File: src/rtl/fetch_queue.sv
// rtl/fetch_queue.sv - prefetch buffer between instruction memory and decode
// Credit-limited in-order fetch with redirect flush of buffered and in-flight fetches.
module fetch_queue #(
  parameter int PC_W     = 16,
  parameter int INSTR_W  = 16,
  parameter int DEPTH    = 4,
  parameter int PC_INC   = 1,
  parameter int RESET_PC = 0
) (
  input  logic               clk,
  input  logic               rst,
  input  logic [PC_W-1:0]    newPC,
  input  logic               jorb,
  input  logic               halt,
  output logic               imem_req,
  output logic [PC_W-1:0]    imem_addr,
  input  logic               imem_rvalid,
  input  logic [INSTR_W-1:0] imem_rdata,
  output logic [INSTR_W-1:0] instr,
  output logic [PC_W-1:0]    PC,
  output logic [PC_W-1:0]    PCPlus1,
  output logic               valid,
  input  logic               ready,
  output logic               idle
);
  localparam int AW = $clog2(DEPTH);
  localparam int CW = AW + 1;
  localparam logic [PC_W-1:0] LP_INC    = PC_W'(PC_INC);
  localparam logic [PC_W-1:0] LP_RST_PC = PC_W'(RESET_PC);
  localparam logic [CW:0]     LP_DEPTH  = (CW+1)'(DEPTH);

  logic [PC_W-1:0]    r_fetch_pc;
  logic [CW-1:0]      r_count;
  logic [CW-1:0]      r_outstanding;
  logic [CW-1:0]      r_discard;
  logic [AW-1:0]      r_head;
  logic [AW-1:0]      r_tail;
  logic [AW-1:0]      r_pq_rd;
  logic [AW-1:0]      r_pq_wr;
  logic [INSTR_W-1:0] r_instr_mem [DEPTH];
  logic [PC_W-1:0]    r_pc_mem    [DEPTH];
  logic [PC_W-1:0]    r_pq_mem    [DEPTH];
  logic               r_armed;

  logic        w_req;
  logic        w_resp;
  logic        w_drop;
  logic        w_push;
  logic        w_pop;
  logic [CW:0] w_credit;

  // Buffered plus in-flight never exceeds DEPTH, so neither FIFO can overflow.
  assign w_credit = {1'b0, r_count} + {1'b0, r_outstanding};
  assign w_req    = rst & ~halt & ~jorb & (w_credit < LP_DEPTH);
  assign w_resp   = imem_rvalid & (r_outstanding != '0);
  assign w_drop   = w_resp & (r_discard != '0);
  assign w_push   = w_resp & ~w_drop & ~jorb;
  assign w_pop    = (r_count != '0) & ready & ~jorb;

  assign imem_req  = w_req;
  assign imem_addr = r_fetch_pc;
  assign valid     = (r_count != '0);
  assign instr     = r_instr_mem[r_head];
  assign PC        = r_pc_mem[r_head];
  assign PCPlus1   = PC + LP_INC;
  assign idle      = halt & (r_count == '0) & (r_outstanding == '0);

  always_ff @(posedge clk or negedge rst) begin
    if (!rst) begin
      r_fetch_pc    <= LP_RST_PC;
      r_outstanding <= '0;
      r_discard     <= '0;
      r_pq_rd       <= '0;
      r_pq_wr       <= '0;
      r_armed       <= 1'b0;
    end else begin
      r_outstanding <= r_outstanding + CW'(w_req) - CW'(w_resp);
      if (w_req) begin
        r_pq_wr <= r_pq_wr + AW'(1);
        r_armed <= 1'b1;
      end
      if (w_resp) r_pq_rd <= r_pq_rd + AW'(1);
      // Every fetch still in flight after a redirect belongs to the old stream.
      if (jorb) begin
        r_fetch_pc <= newPC;
        r_discard  <= r_outstanding - CW'(w_resp);
      end else begin
        if (w_req)  r_fetch_pc <= r_fetch_pc + LP_INC;
        if (w_drop) r_discard  <= r_discard - CW'(1);
      end
    end
  end

  always_ff @(posedge clk) begin
    if (w_req) r_pq_mem[r_pq_wr] <= r_fetch_pc;
  end

  always_ff @(posedge clk or negedge rst) begin
    if (!rst) begin
      r_head  <= '0;
      r_tail  <= '0;
      r_count <= '0;
      for (int i = 0; i < DEPTH; i++) begin
        r_instr_mem[i] <= '0;
        r_pc_mem[i]    <= LP_RST_PC;
      end
    end else if (jorb) begin
      r_head  <= '0;
      r_tail  <= '0;
      r_count <= '0;
    end else begin
      if (w_push) begin
        r_instr_mem[r_tail] <= imem_rdata;
        r_pc_mem[r_tail]    <= r_pq_mem[r_pq_rd];
        r_tail              <= r_tail + AW'(1);
      end
      if (w_pop) r_head <= r_head + AW'(1);
      r_count <= r_count + CW'(w_push) - CW'(w_pop);
    end
  end

  // Late responses before the first post-reset request are tolerated and ignored.
  always @(posedge clk) begin
    if (rst && r_armed && imem_rvalid)
      assert (r_outstanding != '0);
  end
endmodule

File: config.mk
export PLATFORM = asap7
export DESIGN_NAME = fetch_queue
export DESIGN_NICKNAME = d
export VERILOG_FILES = /design/src/rtl/fetch_queue.sv
export SDC_FILE = /design/constraint.sdc
export NUM_CORES = 1
export LEC_CHECK = 0
export BUFFER_PORTS_ARGS = -buffer_cell BUFx2_ASAP7_75t_R
export CAP_MARGIN = 40
export CORE_ASPECT_RATIO = 1.25
export CORE_UTILIZATION = 55
export CORNER = TC
export DETAILED_ROUTE_END_ITERATION = 8
export PLACE_DENSITY = 0.79
export SYNTH_ARGS = -nofsm -noshare
export SYNTH_HDL_FRONTEND = slang
export SYNTH_SLANG_ARGS = --single-unit
File: constraint.sdc
# times in ps, capacitances in fF
create_clock -name clk -period 350 [get_ports clk]
set_input_delay 17.5 -clock clk [delete_from_list [all_inputs] [get_ports clk]]
set_output_delay 17.5 -clock clk [all_outputs]
set_load 2 [all_outputs]
==> flow_summary.yaml, run 1 <==
outcome:
  status: "finished with violations"
  violations: "setup timing"
clocking:
  clkSinkCount: 225
  path_clk_slew_ps: 15
  cts_buffers: 26
  cts_tree: "done"
  clk_latency_ps: 98
  clockBufferDepth: 3
  h-tree-depth: 1
  root_buffer: "BUFx4"
final_layout:
  area_delta_synth_final_pct: 22.3
  final_cell_area_um2: 210
  utilization_pct: 68.6
  layout_commonest_cell: "BUFx2"
  diodes: 0
  fin_cells: 1817
  drive_gt1_share_pct: 43.2
  fin_nets: 1693
  layout_common_cells: "240 x BUFx2, 162 x NAND2x1, 161 x DFFASRHQNx1, 161 x TIEHIx1, 122 x OA21x2"
grt:
  overflow: 0
  use_m4_pct: 1.88
  track_usage_pct: 10.5
  m2_usage_pct: 24.3
  grt_pass1_wl_mm: 5.50
  grt_pass1_vias: 11406
  grt_most_used_layer: "M2"
  grtUsagem3_pct: 22.4
  grt_max_degree: 104
critical_path:
  crit_family: "simple AND/OR/NAND/NOR gates"
  crit_required_ps: 333
  cp-end-kind: "primary output"
  cp.depth: 9
  r2r_cells: 6
  crit_fanout: 35
  critPathMaxStageDelay_ps: 75
  cp_cell_sequence: "BUFx6f -> BUFx12f -> NAND2x1 -> OA211x2 -> OA222x2 -> AND2x2 -> AND4x2 -> XOR2x1 -> BUFx3"
  slowest_stage: "DFFASRHQNx1"
  cp-start-kind: "flip-flop"
  crit_arrival_ps: 428
  critPathBufInv: 3
  path_class: "flip-flop to primary output"
logic_synthesis:
  synth-warning-count: 1
  seq_area_frac_synth_pct: 46.5
  mappedNetlistArea_um2: 171
  synth_seq_cells: 225
  netlist_instances: 1231
  netlist-cell-type-count: 43
  syn_area_per_cell_um2: 0.139
floorplan:
  die_w_um: 17.8
  die_area_um2: 387
  rows: 72
  start_util_pct: 56.1
  core_um2: 305
  die_h_um: 21.7
  pin_count: 105
routing:
  ant_nets: 0
  routed_wl_mm: 3.36
  avgRoutedWirePerCell_um: 1.85
  avgViaCountPerCell: 6.65
  via_count: 12074
  drt-pass1-iter-count: 4
  first_iter_violations: 275
  route.detailed.drc: 0
timing:
  worst_pin_slew_ps: 213
  finalHoldViolCount: 0
  finalWorstSetupSlack_ps: -95.7
  min_period_ps: 446
  finalClockSkew_ps: 7.91
  maxSlewHeadroom_pct: 33.4
  fin_crit_sh_pct: 127
  slew_violations: 0
  timing.fmax_ghz: 2.24
  grt_setup_unrepaired: "yes"
  setup_viol: 37
placed_design:
  dp_hpwl_mm: 2.17
  pre_cts_ws_ps: 0.730
  dpl_cell_area_um2: 188
  gp_congestion: 0.546
  dp.cells: 1601
  port_buffers: 104
min_path:
  min_path_type: "primary input to flip-flop"
  hold_depth: 6
job:
  drv_cap: 0
power:
  finalPower_mw: 4.08
  power.density_nw_per_um2: 19500
  p_leak_nw: 173
  irDropWorstVdd_mv: 10.6
tightest hold or removal path, cell delays in order:
cell and delay (ps):
BUFx2 13, BUFx2 16, AND2x2 20, XOR2x2 24
OAI21x1 9, AND3x1 16
through the flow:
step / TNS [ps] / hold WS [ps]
2_1_floorplan: -5.92 / -3.66
3_3_place_gp: 0 / 18.1
3_5_place_dp: 0 / 18.2
4_1_cts: -1324 / 2.41
5_1_grt: -1918 / 0.233
6_report: -1406 / 4.80
cell usage after synthesis:
cell / n / area share (%)
BUFx2: 73 / 3.1
AO21x1: 118 / 6.0
OR4x1: 7 / 0.42
OA211x2: 58 / 3.9
OA222x2: 2 / 0.20
AO221x1: 1 / 0.085
FAx1: 2 / 0.24
XOR2x2: 6 / 0.56
OAI22x1: 1 / 0.085
OAI21x1: 15 / 1.0
AND3x2: 2 / 0.12
AO31x2: 2 / 0.27
OR5x1: 3 / 0.20
NAND2x1: 166 / 8.5
OR3x1: 12 / 0.61
DFFASRHQNx1: 161 / 36
AND4x1: 2 / 0.12
AOI211x1: 1 / 0.10
MAJx2: 2 / 0.15
BUFx6f: 7 / 0.60
AOI21x1: 46 / 3.1
XNOR2x2: 18 / 1.7
NAND3x1: 3 / 0.28
AND2x2: 104 / 5.3
OA21x2: 122 / 7.3
TIEHIx1: 1 / 0.026
INVx1: 120 / 3.1
BUFx8: 1 / 0.10
DFFHQNx1: 64 / 11
BUFx3: 9 / 0.46
OA22x2: 1 / 0.085
AO32x1: 4 / 0.27
OR2x2: 20 / 1.0
INVx2: 1 / 0.034
INVx3: 1 / 0.043
NOR2x1: 42 / 2.1
NOR3x1: 2 / 0.19
XOR2x1: 6 / 0.61
AND3x1: 19 / 0.97
AND5x1: 2 / 0.14
OR2x4: 1 / 0.068
BUFx12f: 1 / 0.15
AND4x2: 2 / 0.14
final timing paths:
path,start,end,slack (ps)
max reg2reg,imem_addr[1],imem_addr[11],11
max in group asynchronous,rst,r_instr_mem[54],165
min in group asynchronous,rst,imem_addr[9],18
min reg2reg,imem_addr[14],r_pq_mem[1][14],62
max,r_head[0],PCPlus1[15],-96
min,ready,r_count[0],5
state kept, by name (all words and copies together), names as in the netlist:
name and flops:
r_pq_mem 64, r_pq_rd 2, r_pq_wr 2, r_head 2
r_tail 2, imem_addr 16, r_discard 3, r_instr_mem 64
r_count 3, r_outstanding 3, r_pc_mem 64
where the power goes:
group | switching [mW] | leakage, nW | internal, mW
combinational | 0.981 | 121 | 1.18
clock | 0.268 | 8.78 | 0.345
sequential | 0.184 | 43.0 | 1.12
layer usage:
metal,vias up,wire [um]
M1,4694,-
M2,6583,1190
M3,700,1730
M4,97,337
M5,0,105
M6,0,0
M7,-,0
kinds of logic (layout without fill, tap and decap cells):
group,Yosys count,after routing,share of synthesized area (%)
AOI/OAI and AO/OA,371,371,22.5
xor gates and xnor gates,30,30,2.86
adders and majority gates,4,4,0.391
buffers and inverters,213,495,7.55
DFF,225,225,46.5
other,1,161,0.0255
and+or+nand+nor,387,387,20.2
cell type report:
class | instances | area [um^2]
clock buffers | 44 | 6.46
clock inverters | 4 | 0.292
fillers | 1520 | 95.9
inverters | 122 | 5.41
multi-input cells | 792 | 79.2
flip-flops and latches | 225 | 79.7
well taps | 144 | 4.20
tie cells | 161 | 7.04
repair buffers | 325 | 27.3
repair_timing:
item | in CTS | in global routing
endpoints found under the setup margin | 42 | 45
resized for setup | 46 | 12
gates cloned | 3 | 0
setup buffers | 7 | 3
hold buffers | 155 | 0
pin swaps | 2 | 2
endpoints found under the hold margin | 152 | 0
(Power assumes the default switching activity.)
==> run 2: changes to the inputs <==
- SETUP_SLACK_MARGIN: default -> 15.0
==> run 2 against run 1 <==
- the flow still finishes with violations (setup timing)
- cell count is 1.0% higher
- register-to-register slack better by 8 ps
- final area is 2.7% higher
- critical path depth stayed put
- count of clock-buffer cells in the layout is 1 higher
- non-clock buffer count is 20 higher
- via count is 3.3% higher
- clock skew is 1.0 ps lower
==> flow_summary.yaml, run 2 (synthesis gave the netlist of run 1 again) <==
outcome:
  status: "finished with violations"
  violations: "setup timing"
timing:
  min_period_ps: 442
  slew_violations: 0
  maxSlewHeadroom_pct: 50.2
  finalWorstSetupSlack_ps: -92.4
  finalClockSkew_ps: 6.91
  grt_setup_unrepaired: "yes"
  setup_viol: 36
  fin_crit_sh_pct: 126
  worst_pin_slew_ps: 159
  timing.fmax_ghz: 2.26
  finalHoldViolCount: 0
routing:
  drt-pass1-iter-count: 4
  avgRoutedWirePerCell_um: 1.94
  route.detailed.drc: 0
  routed_wl_mm: 3.56
  via_count: 12469
  first_iter_violations: 245
  ant_nets: 0
  m4WireLength_um: 382
  drt-m2-wl_mm: 1.23
  wl_m3_mm: 1.87
  avgViaCountPerCell: 6.79
final_layout:
  layout_commonest_cell: "BUFx2"
  fill_cells: 1403
  drive_gt1_share_pct: 43.9
  fin_nets: 1713
  area_delta_synth_final_pct: 25.6
  layout_common_cells: "217 x BUFx2, 162 x NAND2x1, 161 x DFFASRHQNx1, 161 x TIEHIx1, 122 x OA21x2"
  diodes: 0
  reg.largest.list: "r_instr_mem x64, r_pc_mem x64, r_pq_mem x64"
power:
  power_switching_mw: 1.48
  p_clk_share_pct: 15.0
  internal_power_mw: 2.84
  irDropWorstVdd_mv: 11.8
  power.density_nw_per_um2: 20100
  power_frac_seq_pct: 30.1
  finalPower_mw: 4.33
  p_leak_nw: 186
  swShare_pct: 34.2
  pwr-share-comb_pct: 55.0
clocking:
  path_clk_slew_ps: 15
  root_buffer: "BUFx4"
  clk_latency_ps: 96
  clkSinkCount: 225
  h-tree-depth: 1
  cts_tree: "done"
  clockBufferDepth: 3
  cts_buffers: 26
grt:
  overflow: 0
  grt_pass1_vias: 11476
  grt_max_degree: 99
  track_usage_pct: 10.7
  grt_pass1_wl_mm: 5.61
min_path:
  min_path_type: "primary input to flip-flop"
floorplan:
  die_area_um2: 387
  core_um2: 305
  rows: 72
  die_w_um: 17.8
  pin_count: 105
  die_h_um: 21.7
  start_util_pct: 56.1
critical_path:
  crit_required_ps: 333
  crit_arrival_ps: 425
  path_class: "flip-flop to primary output"
  reg2reg_to: "r_count[2]"
  crit_end: "PCPlus1[15]"
  critical_path.startpoint: "r_head[0]"
  r2r_cells: 8
  slowest_stage: "DFFASRHQNx1"
  crit_fanout: 10
  critPathMaxStageDelay_ps: 74
  ff2ff_setup_slack_ps: 19
  cp-start-kind: "flip-flop"
  path_common_cell: "BUFx3"
  cp-end-kind: "primary output"
  regToRegStartpoint: "r_outstanding[2]"
  cp_cell_sequence: "BUFx3 -> NAND2x1 -> OA211x2 -> OA222x2 -> AND4x1 -> BUFx6f -> AND4x2 -> XOR2x1 -> BUFx3"
placed_design:
  port_buffers: 104
  gp_congestion: 0.560
  dp_hpwl_mm: 2.23
  pre_cts_ws_ps: 6.51
job:
  drv_cap: 0
[run 2: area by class of cell]
cell class	count	area (um^2)	share of cell area, %
Clock buffer	45	7.06	3.28
Clock inverter	2	0.146	0.0677
Inverter	122	5.41	2.51
Multi-Input combinational cell	792	79.4	36.9
Sequential cell	225	79.7	37.0
Tap cell	144	4.20	1.95
Tie cell	161	7.04	3.27
Timing Repair Buffer	345	32.4	15.0
[run 2: worst min path at each step]
stage / from / to / cells after the start
floorplan: rst / imem_addr[0] / 0
global placement: rst / imem_addr[7] / 1
detailed placement: rst / imem_addr[9] / 1
CTS: newPC[6] / imem_addr[6] / 7
global route: newPC[6] / imem_addr[6] / 7
finish: newPC[6] / imem_addr[6] / 7
[run 2: through the flow]
| stage | util (%) | std cells | setup TNS (ps) | instance area [um^2] | hold slack, ps |
|---|---|---|---|---|---|
| finish | 70.5 | 1836 | -1851 | 215 | 4.88 |
| global route | 70.5 | 1836 | -2321 | 215 | 0.271 |
| global placement | 61.7 | 1603 | 0 | 189 | 17.6 |
| floorplan | - | 1391 | -5.92 | 178 | -3.66 |
| CTS | 69.7 | 1827 | -1877 | 213 | 0.395 |
| detailed placement | 62.0 | 1605 | 0 | 189 | 17.7 |
[run 2: critical path, delay by kind of cell (launching register included)]
family | cells | cell delay [ps]
flops | 1 | 74
compound gates | 2 | 65
simple gates | 3 | 87
buf+inv | 3 | 79
xor+xnor | 1 | 21
[run 2: what timing repair did]
action                                 CTS  global route
pin swaps                                5             5
setup buffers                           16             6
endpoints found under the hold margin  115             0
hold buffers                           155             0
resized for setup                       76            40
setup endpoints to repair               44            53
cloned                                   5             4
[run 2: power groups by stage]
stage | Combinational, mW | Clock (mW) | Sequential (mW)
floorplan | 1.63 | 0 | 1.30
global placement | 1.96 | 0 | 1.31
detailed placement | 2.00 | 0 | 1.32
CTS | 2.27 | 0.652 | 1.30
global route | 2.48 | 0.676 | 1.31
finish | 2.38 | 0.647 | 1.30
[run 2: layer usage]
layer	part of all wire [%]	up-vias	track usage (%)
M1	-	4734	-
M2	35	6830	24.9
M3	53	816	23.5
M4	11	87	1.94
M5	2.1	2	1.67
M6	0	0	0
M7	0	-	0
==> run 3: changes to the inputs <==
- CORE_UTILIZATION: 55 -> 65
- PLACE_DENSITY: 0.79 -> 0.87
- clock period: 350 -> 510 ps (I/O delays scaled with it)
==> run 3 against run 2 <==
- the run now ends clean
- core utilization grew 7.5 points
- largest power group unchanged
- first-iteration DRC count grew 4.1%
- combinational power shrank 44%
- critical path depth shrank 1
- sequential share of layout area grew 2.6 points
- global-route usage grew 1.5 points
- worst setup slack gained 130 ps
- power shrank 39%
- count of clock-buffer cells in the layout shrank 2
- sequential power shrank 31%
==> flow_summary.yaml, run 3 (synthesis gave the netlist of run 1 again) <==
clocking:
  cts_tree: "done"
  cts_buffers: 25
  root_buffer: "BUFx4"
  h-tree-depth: 1
  clkSinkCount: 225
  path_clk_slew_ps: 17
  clockBufferDepth: 3
  clk_latency_ps: 99
critical_path:
  path_class: "flip-flop to primary output"
  crit_arrival_ps: 451
  ff2ff_setup_slack_ps: 92
  cp-end-kind: "primary output"
  crit_required_ps: 485
  crit_fanout: 23
  regToRegStartpoint: "r_outstanding[1]"
  r2r_cells: 7
  cp-start-kind: "flip-flop"
  critical_path.startpoint: "r_head[0]"
placed_design:
  dpl_cell_area_um2: 185
  gp_congestion: 0.559
  port_buffers: 104
  dp_hpwl_mm: 2.06
min_path:
  hold_depth: 5
  min_path_type: "primary input to flip-flop"
  hp-start: "newPC[15]"
job:
  drv_cap: 0
routing:
  ant_nets: 0
  routed_wl_mm: 3.36
  first_iter_violations: 255
  drt-pass1-iter-count: 4
  avgViaCountPerCell: 6.98
  avgRoutedWirePerCell_um: 1.94
  route.detailed.drc: 0
  via_count: 12094
timing:
  timing.fmax_ghz: 2.10
  holdWs_ps: 4.20
  finalClockSkew_ps: 8.49
  grt_setup_unrepaired: "no"
  setup_viol: 0
  finalHoldViolCount: 0
  maxSlewHeadroom_pct: 28.8
  min_period_ps: 477
  setup_tns_ps: 0
  worst_pin_slew_ps: 228
  slew_violations: 0
  fin_crit_sh_pct: 93.5
final_layout:
  layout_commonest_cell: "BUFx2"
  drive_gt1_share_pct: 40.1
  fill_cells: 1176
  utilization_pct: 78.0
  layout_common_cells: "235 x BUFx2, 166 x NAND2x1, 161 x DFFASRHQNx1, 161 x TIEHIx1"
  reg.largest.list: "r_instr_mem x64, r_pc_mem x64, r_pq_mem x64"
  area_delta_synth_final_pct: 17.3
  fin_nets: 1621
  diodes: 0
  final_cell_area_um2: 201
grt:
  grt_pass1_wl_mm: 5.48
  grtUsagem3_pct: 26.1
  grt_most_used_layer: "M2"
  m2_usage_pct: 28.2
  overflow: 0
  grt_max_degree: 100
  use_m4_pct: 2.81
  track_usage_pct: 12.2
  grt_pass1_vias: 11437
floorplan:
  pin_count: 105
  die_area_um2: 333
  die_w_um: 16.5
  die_h_um: 20.2
  rows: 66
  start_util_pct: 66.5
  core_um2: 258
power:
  p_leak_nw: 159
  irDropWorstVdd_mv: 5.20
  power.density_nw_per_um2: 13200
outcome:
  status: "finished, final reports clean"
## run 3: final timing paths
kind                              endpoint
max                            PCPlus1[15]
min                          imem_addr[15]
max reg2reg                   r_pc_mem[12]
min reg2reg                r_pq_mem[1][14]
max in group asynchronous  r_instr_mem[58]
min in group asynchronous    imem_addr[11]
## run 3: final cells by class
class | instances | area, um^2 | area share, %
clock buffers | 43 | 6.44 | 3.21
clock inverters | 3 | 0.160 | 0.0798
inverters | 122 | 5.38 | 2.68
multi-input cells | 792 | 78.7 | 39.2
flip-flops and latches | 225 | 79.7 | 39.6
well taps | 132 | 3.85 | 1.91
tie cells | 161 | 7.04 | 3.50
repair buffers | 254 | 19.7 | 9.81
## run 3: worst max-delay path, stage by stage, from the launching register on
cell	delay, ps
DFFASRHQNx1	69
BUFx5	44
NAND2x1	20
OA211x2	30
OA222x2	41
AND4x2	55
AND4x2	43
XOR2x1	22
BUFx2	23
## run 3: per-stage QoR
| stage | setup slack (ps) | power (mW) | std cells |
|---|---|---|---|
| 3_5_place_dp | 98.2 | 2.19 | 1557 |
| 2_1_floorplan | 149 | 2.01 | 1391 |
| 4_1_cts | 30.9 | 2.63 | 1729 |
| 6_report | 33.3 | 2.65 | 1732 |
| 3_3_place_gp | 105 | 2.17 | 1556 |
| 5_1_grt | 18.8 | 2.74 | 1732 |
## run 3: layer usage
layer  wire (um)  vias to the layer above
M2          1110                     6585
M5            96                        0
M1             -                     4549
M6             0                        0
M7             0                        -
M4           416                       87
M3          1740                      873
## run 3: what timing repair did
action	4_1_cts	5_1_grt
hold endpoints to repair	111	0
hold buffers	125	0
endpoints found under the setup margin	9	1
resized for setup	4	1
setup buffers	1	2
## run 3: power breakdown
part	total, mW	internal (mW)	switching [mW]
clock network	0.415	0.236	0.179
logic	1.33	0.692	0.637
registers	0.903	0.767	0.136
total	2.65	1.70	0.951
